**src/rtl/seg_scan_ctrl.sv**
```systemverilog
// Scan controller for a multiplexed common-cathode 7-segment display. It walks the digits at PRESCALE cycles per slot, with GUARD dark cycles at the start of each slot.
// Outputs are registered-only. A load is accepted when ready=1 and is committed to the display at the next frame boundary.
module seg_scan_ctrl #(
    parameter int DIGITS   = 4,
    parameter int PRESCALE = 1000,
    parameter int GUARD    = 2
) (
    input  logic                  clk,
    input  logic                  rst,
    input  logic [4*DIGITS-1:0]   bcd_in,
    input  logic                  load,
    input  logic                  lz_en,
    output logic                  ready,
    output logic [DIGITS-1:0]     digit_sel,
    output logic [3:0]            dec_data,
    output logic                  blank,
    output logic                  err
);

    localparam int CW = $clog2(PRESCALE);
    localparam int IW = $clog2(DIGITS);
    localparam logic [CW-1:0] CNT_MAX = CW'(PRESCALE - 1);
    localparam logic [CW-1:0] GUARD_C = CW'(GUARD);
    localparam logic [IW-1:0] IDX_MAX = IW'(DIGITS - 1);

    localparam logic [0:0] ST_GUARD = 1'b0;
    localparam logic [0:0] ST_DRIVE = 1'b1;

    logic [CW-1:0]       cnt_q, cnt_d;
    logic [IW-1:0]       idx_q, idx_d;
    logic [0:0]          state_q, state_d;
    logic [4*DIGITS-1:0] disp_q, disp_d;
    logic [4*DIGITS-1:0] pend_q, pend_d;
    logic                pend_v_q, pend_v_d;
    logic                err_q, err_d;
    logic                lz_q;

    logic                frame_end;
    logic                pend_bad;
    logic [DIGITS-1:0]   sup;
    logic                run_zero;
    logic [3:0]          cur_nib;
    logic                cur_sup;

    always_comb begin
        frame_end = (cnt_q == CNT_MAX) && (idx_q == IDX_MAX);

        cnt_d = (cnt_q == CNT_MAX) ? '0 : cnt_q + CW'(1);
        idx_d = idx_q;
        if (cnt_q == CNT_MAX) begin
            idx_d = (idx_q == IDX_MAX) ? '0 : idx_q + IW'(1);
        end
        state_d = (cnt_d < GUARD_C) ? ST_GUARD : ST_DRIVE;

        pend_bad = 1'b0;
        for (int k = 0; k < DIGITS; k++) begin
            if (pend_q[4*k +: 4] > 4'd9) pend_bad = 1'b1;
        end

        // Commit needs pend_v=1 and accept needs pend_v=0, so they never collide;
        // a load landing on the boundary edge therefore waits a full frame.
        disp_d   = disp_q;
        pend_d   = pend_q;
        pend_v_d = pend_v_q;
        err_d    = err_q;
        if (frame_end && pend_v_q) begin
            disp_d   = pend_q;
            pend_v_d = 1'b0;
            err_d    = pend_bad;
        end else if (load && !pend_v_q) begin
            pend_d   = bcd_in;
            pend_v_d = 1'b1;
        end
    end

    // Leading-zero run is scanned from the most significant digit downward.
    always_comb begin
        run_zero = 1'b1;
        sup      = '0;
        for (int k = DIGITS - 1; k >= 0; k--) begin
            run_zero = run_zero && (disp_q[4*k +: 4] == 4'd0);
            sup[k]   = ((k != 0) && lz_q && run_zero) || (disp_q[4*k +: 4] > 4'd9);
        end
        cur_nib = 4'd0;
        cur_sup = 1'b0;
        for (int k = 0; k < DIGITS; k++) begin
            if (idx_q == IW'(k)) begin
                cur_nib = disp_q[4*k +: 4];
                cur_sup = sup[k];
            end
        end
    end

    always_ff @(posedge clk or posedge rst) begin
        if (rst) begin
            cnt_q    <= '0;
            idx_q    <= '0;
            state_q  <= ST_GUARD;
            disp_q   <= '0;
            pend_q   <= '0;
            pend_v_q <= 1'b0;
            err_q    <= 1'b0;
            lz_q     <= 1'b0;
        end else begin
            cnt_q    <= cnt_d;
            idx_q    <= idx_d;
            state_q  <= state_d;
            disp_q   <= disp_d;
            pend_q   <= pend_d;
            pend_v_q <= pend_v_d;
            err_q    <= err_d;
            lz_q     <= lz_en;
        end
    end

    assign ready     = ~pend_v_q;
    assign digit_sel = (state_q == ST_DRIVE) ? (DIGITS'(1) << idx_q) : '0;
    assign dec_data  = cur_nib;
    assign blank     = (state_q == ST_GUARD) || cur_sup;
    assign err       = err_q;

endmodule
```
**config.mk**
```make
export PLATFORM = asap7
export DESIGN_NAME = seg_scan_ctrl
export DESIGN_NICKNAME = d
export VERILOG_FILES = /design/src/rtl/seg_scan_ctrl.sv
export SDC_FILE = /design/constraint.sdc
export NUM_CORES = 1
export LEC_CHECK = 0
export BUFFER_PORTS_ARGS = -buffer_cell BUFx2_ASAP7_75t_R
export CAP_MARGIN = 20
export CORE_ASPECT_RATIO = 0.9
export CORE_MARGIN = 1.5
export CORE_UTILIZATION = 35
export CORNER = BC
export DETAILED_ROUTE_END_ITERATION = 8
export SKIP_LAST_GASP = 1
export SYNTH_ARGS = -nofsm -noshare
export SYNTH_HDL_FRONTEND = slang
export SYNTH_SLANG_ARGS = --single-unit
```
**constraint.sdc**
```tcl
# times in ps, capacitances in fF
create_clock -name clk -period 430 [get_ports clk]
set_input_delay 43 -clock clk [delete_from_list [all_inputs] [get_ports clk]]
set_output_delay 43 -clock clk [all_outputs]
set_load 10 [all_outputs]
```
==> results of run 1 <==
[worst paths after layout]
| check | from | end | slack [ps] | cells after the start |
|---|---|---|---|---|
| max | idx_q[0] | blank | 106 | 5 |
| min | lz_en | lz_q | 9 | 2 |
| max reg2reg | cnt_q[5] | pend_v_q | 158 | 4 |
| min reg2reg | cnt_q[0] | cnt_q[0] | 41 | 0 |
| max in group asynchronous | rst | pend_q[6] | 373 | 3 |
| min in group asynchronous | rst | pend_q[14] | 29 | 3 |
[kinds of logic after synthesis]
group                  after synthesis  share of synthesized area (%)
XOR/XNOR                             3                           1.35
buffers and inverters               34                           5.74
flip-flops                          48                           51.2
AND/OR/NAND/NOR                     71                           18.6
other                                1                          0.123
AO/OA/AOI/OAI                       78                           23.0
[state kept, by name, indices dropped and copies added, names as in the netlist]
signal	flops
disp_q	16
pend_q	16
cnt_q	10
idx_q	2
err	1
lz_q	1
pend_v_q	1
state_q	1
[power breakdown]
| group | switching (mW) | internal [mW] | total [mW] | leakage [nW] |
|---|---|---|---|---|
| Combinational | 0.00848 | 0.00359 | 0.0121 | 15.4 |
| Sequential | 0.0000598 | 0.114 | 0.115 | 5.45 |
| Clock | 0.0534 | 0.0382 | 0.0915 | 0.571 |
| Total | 0.0619 | 0.156 | 0.218 | 21.5 |
[per-stage QoR]
| stage | utilization (%) | area (um2) | hold slack (ps) | total power, mW | std cells |
|---|---|---|---|---|---|
| after CTS | 42.8 | 41.6 | 8.65 | 0.219 | 377 |
| final | 42.8 | 41.6 | 9.31 | 0.218 | 377 |
| after global routing | 42.8 | 41.6 | 6.19 | 0.225 | 377 |
| after floorplan | - | 37.6 | 33.0 | 0.125 | 282 |
| after detailed placement | 41.9 | 40.8 | 41.2 | 0.130 | 368 |
| after global placement | 41.9 | 40.8 | 40.7 | 0.130 | 368 |
[critical path, cell delays in order (launching register included)]
cell         delay (ps)
DFFASRHQNx1          96
INVx1                45
AND4x1               23
OR5x1                31
AO21x1               16
BUFx2                25
[final cells by class]
| cell class | instances | area [um2] |
|---|---|---|
| fillers | 503 | 55.5 |
| flip-flops and latches | 48 | 18.2 |
| multi-input cells | 152 | 15.3 |
| repair buffers | 32 | 2.35 |
| tie cells | 48 | 2.10 |
| well taps | 68 | 1.98 |
| inverters | 21 | 0.919 |
| clock buffers | 7 | 0.714 |
| clock inverters | 1 | 0.0729 |
[placed cells by master (no fill, tap or decap), drive strengths merged]
master     count
AND5           1
XOR2           1
AND4           7
AND3          11
OA21          34
OR4            2
AO21          14
TIEHI         48
OR5            3
OA211          8
OR2            6
AOI21         18
BUF           39
XNOR2          2
OAI21          4
DFFASRHQN     48
NOR2           5
OR3            6
AND2           1
NAND3          1
NAND2         28
INV           22
[layer usage]
layer | wire, um | share of wire (%)
M2 | 297 | 48
M3 | 252 | 41
M4 | 53 | 8.6
M5 | 15 | 2.4
M6 | 0 | 0
M7 | 0 | 0
[what timing repair did]
item | 4_1_cts | 5_1_grt
endpoints found under the hold margin | 1 | 0
setup endpoints to repair | 0 | 0
hold buffers | 1 | 0
==> out/results.tsv, run 1 <==
metric	value	unit
pin count of the biggest net entering global routing	49	
Synth Area per Inst	0.151	um2
Layout area overhead	17.0	%
GR Overflow Total	0	
worst slew pin tran	206	ps
post-synth top area share	51.2	%
GP Congestion	0.502	
Die W	13.6	um
via/cell ratio	6.20	
P per Cell Area	5240	nW/um2
period utilization	75.5	%
global-route wire length before repair	1030	um
dpl ws	155	ps
layout cell share with drive strength beyond 1	30.4	%
Starting Density	36.6	%
NumNets Final	328	
Crit Path Class	flop to output port	
M3 Resource Use GR	6.88	%
Core ar.	97.2	um2
post-synthesis sequential area ratio	51.2	%
Period minus WS final	324	ps
Cells after Synth	235	
diodes inserted	0	
fin. max-slew vios	0	
post-synthesis cell area	35.6	um2
vias in the first global route	2005	
remaining antenna violation count after routing	0	
CP endpoint kind	output port	
Synth Warn #	1	
status	completed	
Setup Skew	4.04	ps
post-synth top area cell	DFFASRHQNx1	
maxcap violations	0	
Leak	21.5	nW
H-tree Lvls	2	
top post-synthesis cells by area	DFFASRHQNx1 (51%), OA21x2 (9.8%), NAND2x1 (6.9%), AOI21x1 (5.9%), AO21x1 (3.4%)	
post-DR wirelength/cell	1.64	um
port buffer count	30	
Hold WC Path Type	input port to flop	
clock sink count	48	
drt drc	0	
first-pass detailed-route iteration total	2	
count of final setup violators	0	
Setup Fix Bufs, Post-CTS	0	
CTS buffer count	5	
initial DRC count	73	
Seq cells post-synth	48	
CTS max path bufs	2	
Critical Path RT	387	ps
Cell variety after synth	26	
cell row count	34	
slew margin rel.	35.7	%
synth cell count leaders	DFFASRHQNx1 (48), OA21x2 (34), NAND2x1 (28), INVx1 (21), AOI21x1 (18)	
Final Routed Wirelength	619	um
crit path setup slack, layout	106	ps
Peak VDD IR	1.54	mV
Root Buffer	BUFx2	
# resized after CTS	0	
vias post-DR	2336	
count leader, synth	DFFASRHQNx1	
clock tree from TritonCTS	built	
maximum net fanout on the critical path	22	
Detailed Place HPWL	455	um
chip height	12.6	um
clk slew on worst S/H paths	31	ps
GR Layer Usage M2	12.6	%
Clk Latency, worst-skew pair	41	ps
busiest grt layer	M2	
# IOs	31	
die area	171	um2
dominant synthesized flop cell	DFFASRHQNx1	
setup TNS	0	ps
Fin. Hold Viols	0	
Worst setup SP type	flop	
Async S/R FF share, synth	100	%
RSZ-0062 raised after global routing	false	
Arrival @ worst endpoint	282	ps
M4 usage	1.85	%
total global-route track usage	4.52	%
achievable frequency	3080	MHz
Power figures use the tool's default switching activity.
==> run 2, diff against run 1 <==
- ABC_AREA: unset -> 1
- clock period: 430 -> 270 ps (I/O delays scaled with it)
==> run 2 against run 1 <==
Net effect:
- wire length decreased by 0.16%
- highest routed layer unchanged
- flip-flop and latch count unchanged
- power increased by 150%
- largest power group unchanged
- critical endpoint unchanged
- clock power increased by 73%
==> out/results.tsv, run 2 <==
metric	value	unit
status	completed	
count leader, synth	DFFASRHQNx1	
post-synth top area share	48.8	%
Fin. Hold Viols	0	
layout cell share with drive strength beyond 1	22.4	%
worst slew pin tran	136	ps
post-DR wirelength/cell	1.46	um
reg2reg path depth	8	
maxcap violations	0	
Root Buffer	BUFx4	
remaining antenna violation count after routing	0	
setup TNS	0	ps
Cell variety after synth	26	
H-tree Lvls	2	
Synth Warn #	1	
RSZ-0062 raised after global routing	false	
Arrival @ worst endpoint	234	ps
CTS max path bufs	2	
# IOs	31	
dominant synthesized flop cell	DFFASRHQNx1	
Peak VDD IR	4.18	mV
CTS buffer count	5	
reg2reg setup slack	36	ps
Period minus WS final	261	ps
GP Congestion	0.513	
Clk Latency, worst-skew pair	44	ps
Layout area overhead	20.8	%
Synth Area per Inst	0.147	um2
count of final setup violators	0	
GR Layer Usage M2	12.0	%
P per Cell Area	11900	nW/um2
pin count of the biggest net entering global routing	49	
post-synthesis sequential area ratio	48.8	%
top post-synthesis cells by area	DFFASRHQNx1 (49%), NOR2x1 (8.2%), OAI21x1 (7.5%), NAND2x1 (7.3%), AO21x1 (6.1%)	
M3 Resource Use GR	6.92	%
Die W	13.9	um
die area	177	um2
synth cell count leaders	DFFASRHQNx1 (48), NOR2x1 (35), INVx1 (34), NAND2x1 (31), AO21x1 (26)	
drt drc	0	
Worst Hold End	pend_q[10]	
Core ar.	103	um2
Leak	21.5	nW
slew margin rel.	57.5	%
Final Routed Wirelength	618	um
maximum net fanout on the critical path	7	
GR Overflow Total	0	
HP Start	bcd_in[10]	
Setup Skew	3.31	ps
post-synth top area cell	DFFASRHQNx1	
commonest non-fill, non-tap cells in the layout	DFFASRHQNx1 (48), TIEHIx1 (48), BUFx2 (48)	
via/cell ratio	5.48	
CP endpoint kind	output port	
port buffer count	30	
busiest grt layer	M2	
first-pass detailed-route iteration total	2	
achievable frequency	3840	MHz
vias in the first global route	2097	
WHS Path Cells	3	
cell row count	35	
chip height	12.8	um
Cells after Synth	254	
Detailed Place HPWL	472	um
Starting Density	36.3	%
worst flop-to-flop path startpoint	cnt_q[0]	
biggest regs	disp_q x16, pend_q x16, cnt_q x10	
post-synthesis cell area	37.3	um2
# resized after CTS	0	
Hold WC Path Type	input port to flop	
Crit Path Class	flop to output port	
clk slew on worst S/H paths	22	ps
Critical R2R Capture	disp_q[15]	
Async S/R FF share, synth	100	%
period utilization	96.5	%
Seq cells post-synth	48	
Worst setup SP type	flop	
fin. max-slew vios	0	
total global-route track usage	4.42	%
clock sink count	48	
initial DRC count	34	
worst hold slack	4.15	ps
clock tree from TritonCTS	built	
Critical Path Source	idx_q[0]	
vias post-DR	2317	
diodes inserted	0	
M4 usage	1.52	%
NumNets Final	372	
Critical Path RT	243	ps
global-route wire length before repair	1040	um
-- run 2: cell count changes in the layout (fill, tap and decap cells not counted), sizes merged, moves of 4 or more --
cell and change:
OAI21 +20, AOI21 -9, AND3 -4, OR2 -6, AO21 +12, AND4 -6, OA211 -7, AND2 +6
BUF +19, OR3 -4, INV +15, NAND2 +5, NOR2 +32, OA21 -33
-- run 2: what timing repair did --
| item | in CTS | in global routing |
|---|---|---|
| endpoints found under the setup margin | 0 | 1 |
| hold buffers | 18 | 0 |
| setup buffers | 0 | 2 |
| hold endpoints to repair | 17 | 0 |
-- run 2: through the flow --
step / area (um2) / cells / power (mW) / utilization, % / worst slack (ps)
floorplan: 39.3 / 301 / 0.362 / - / 58.7
global placement: 42.7 / 395 / 0.380 / 41.6 / 47.8
detailed placement: 42.7 / 395 / 0.380 / 41.6 / 44.8
CTS: 44.8 / 421 / 0.540 / 43.7 / 5.50
global route: 45.0 / 423 / 0.556 / 43.9 / 1.14
finish: 45.0 / 423 / 0.537 / 43.9 / 9.40
-- run 2: worst max-delay path, stage by stage (launching register included) --
cell,delay (ps)
DFFASRHQNx1,63
NOR2x1,32
NAND2x1,19
AO21x1,15
AND4x1,25
NAND2x1,8
BUFx2,26
-- run 2: final cells by class --
| type | count | area, um2 |
|---|---|---|
| tie | 48 | 2.10 |
| timing repair buffer | 52 | 3.91 |
| inverter | 35 | 1.63 |
| tap | 70 | 2.04 |
| sequential | 48 | 18.2 |
| clock buffer | 6 | 0.685 |
| fill | 525 | 57.6 |
| clock inverter | 2 | 0.175 |
| multi-input combinational | 162 | 16.3 |
-- run 2: how the worst max path moves through the flow --
stage | end | slack [ps] | cells after the start
after global placement | disp_q[11] | 48 | 8
after global routing | blank | 1 | 6
after CTS | blank | 5 | 7
after floorplan | err | 59 | 9
after detailed placement | disp_q[3] | 45 | 8
final | blank | 9 | 6
-- run 2: cell families after synthesis --
| logic type | share of synthesized area (%) |
|---|---|
| flip-flops | 48.8 |
| buffers and inverters | 7.36 |
| AND/OR/NAND/NOR | 23.6 |
| other | 0.117 |
| AO/OA/AOI/OAI | 19.3 |
| XOR/XNOR | 0.861 |
-- run 2: power breakdown --
part           total [mW]  internal, mW  switching (mW)
sequential          0.278         0.234          0.0446
clock               0.158        0.0664          0.0915
combinational       0.101        0.0563          0.0442
total               0.537         0.357           0.180
-- run 2: metal layers --
layer	wire length [um]	vias up
M6	0	0
M5	16	0
M7	0	-
M4	51	17
M2	299	1258
M1	-	958
M3	251	84
==> run 3, diff against run 2 <==
- CORE_ASPECT_RATIO: 0.9 -> 0.75
- CORE_UTILIZATION: 35 -> 52
- PLACE_DENSITY: unset -> 0.76
==> run 3 against run 2 <==
Net effect:
- flip-flop and latch count stayed put
- cell count is 4.5% lower
- global-route usage is 1.6 points higher
- final area is 1.8% lower
- non-clock buffer count stayed put
==> out/results.tsv, run 3 (synthesis results as in run 2) <==
metric	value	unit
status	completed	
Placed Cells	377	
commonest non-fill, non-tap cells in the layout	BUFx2 (54), DFFASRHQNx1 (48), TIEHIx1 (48)	
Layout Cells excl Fill	404	
Power Total	496	uW
Flop pwr share	56.1	%
Leak	21.2	nW
Setup Skew	4.24	ps
total global-route track usage	6.05	%
Clk pwr share	23.2	%
clock tree from TritonCTS	built	
Critical Path RT	243	ps
maximum net fanout on the critical path	7	
remaining antenna violation count after routing	0	
setup TNS	0	ps
reg2reg setup slack	35	ps
GR Overflow Total	0	
biggest regs	disp_q x16, pend_q x16, cnt_q x10	
P per Cell Area	11200	nW/um2
Detailed Place HPWL	480	um
Crit Path Class	flop to output port	
Die W	12.8	um
reg2reg path depth	8	
CTS max path bufs	2	
Fin. Hold Viols	0	
first-pass detailed-route iteration total	2	
die area	132	um2
Core ar.	68.2	um2
CP endpoint kind	output port	
initial DRC count	57	
maxcap violations	0	
layout cell share with drive strength beyond 1	22.2	%
count of final setup violators	0	
clk slew on worst S/H paths	32	ps
fin. max-slew vios	0	
Root Buffer	BUFx2	
Period minus WS final	259	ps
vias post-DR	2426	
switch share	35.5	%
Area after DPL	42.2	um2
NumNets Final	372	
RSZ-0062 raised after global routing	false	
Starting Density	54.6	%
Peak VDD IR	3.40	mV
achievable frequency	3860	MHz
via/cell ratio	6.00	
chip height	10.3	um
port buffer count	30	
fin area	44.2	um2
Worst setup SP type	flop	
H-tree Lvls	2	
post-DR wirelength/cell	1.58	um
cell row count	26	
Arrival @ worst endpoint	232	ps
Internal	320	uW
pin count of the biggest net entering global routing	40	
NetSw	176	uW
Filler Cell Count	351	
commonest non-fill, non-tap cell in the layout	BUFx2	
vias in the first global route	2212	
Hold WC Path Type	input port to asynchronous set/reset pin	
worst slew pin tran	116	ps
Comb power frac	20.7	%
# resized after CTS	0	
slew margin rel.	63.8	%
Clk Latency, worst-skew pair	42	ps
GP Congestion	0.561	
clock sink count	48	
CTS buffer count	5	
Layout area overhead	18.6	%
drt drc	0	
Final Routed Wirelength	638	um
period utilization	96.0	%
diodes inserted	0	
global-route wire length before repair	1040	um
# IOs	31	
[run 3: cell types whose count changed in the layout (fill, tap and decap cells not counted), sizes merged]
| cell | change |
|---|---|
| BUF | -1 |
[run 3: repair_timing]
| action | 4_1_cts | 5_1_grt |
|---|---|---|
| setup endpoints to repair | 0 | 1 |
| setup buffers | 0 | 1 |
| endpoints found under the hold margin | 26 | 0 |
| hold buffers | 19 | 0 |
[run 3: worst max-delay path: stages (launching register included)]
cell and delay [ps]:
DFFASRHQNx1 66, NOR2x1 33, NAND2x1 20, AO21x1 15, AND4x1 24, NAND2x1 7, BUFx2 25
[run 3: layout make-up]
cell class	count	area, um2	area share (%)
Tap cell	52	1.52	3.43
Timing Repair Buffer	52	3.95	8.94
Sequential cell	48	18.2	41.2
Clock inverter	2	0.146	0.330
Multi-Input combinational cell	162	16.3	36.8
Clock buffer	5	0.365	0.825
Tie cell	48	2.10	4.75
Inverter	35	1.63	3.70
[run 3: metal layers]
layer | wire length (um) | track usage (%) | vias to the layer above
M7 | 0 | 0 | -
M3 | 269 | 9.49 | 134
M2 | 281 | 16.2 | 1316
M6 | 0 | 0 | 0
M5 | 19 | 1.78 | 0
M4 | 69 | 2.52 | 19
M1 | - | - | 957
[run 3: per-stage QoR]
stage / hold slack (ps) / setup slack, ps / utilization (%)
6_report: 3.33 / 10.7 / 64.7
5_1_grt: 2.18 / 0.325 / 64.7
4_1_cts: 3.79 / 7.72 / 64.6
3_5_place_dp: 28.2 / 45.3 / 61.8
3_3_place_gp: 28.1 / 48.4 / 61.8
2_1_floorplan: 17.0 / 58.7 / -
[run 3: power groups by stage]
stage | Combinational [mW] | Clock, mW | Sequential [mW]
after detailed placement | 0.0964 | 0 | 0.284
after global routing | 0.109 | 0.124 | 0.281
after global placement | 0.0949 | 0 | 0.284
after floorplan | 0.0818 | 0 | 0.280
final | 0.103 | 0.115 | 0.278
after CTS | 0.103 | 0.116 | 0.278
[run 3: worst paths after layout]
check,start,to
min reg2reg,pend_q[8],disp_q[8]
max,idx_q[0],blank
max reg2reg,cnt_q[0],disp_q[2]
min,rst,pend_q[13]
min in group clk,bcd_in[10],pend_q[10]
max in group asynchronous,rst,pend_q[8]
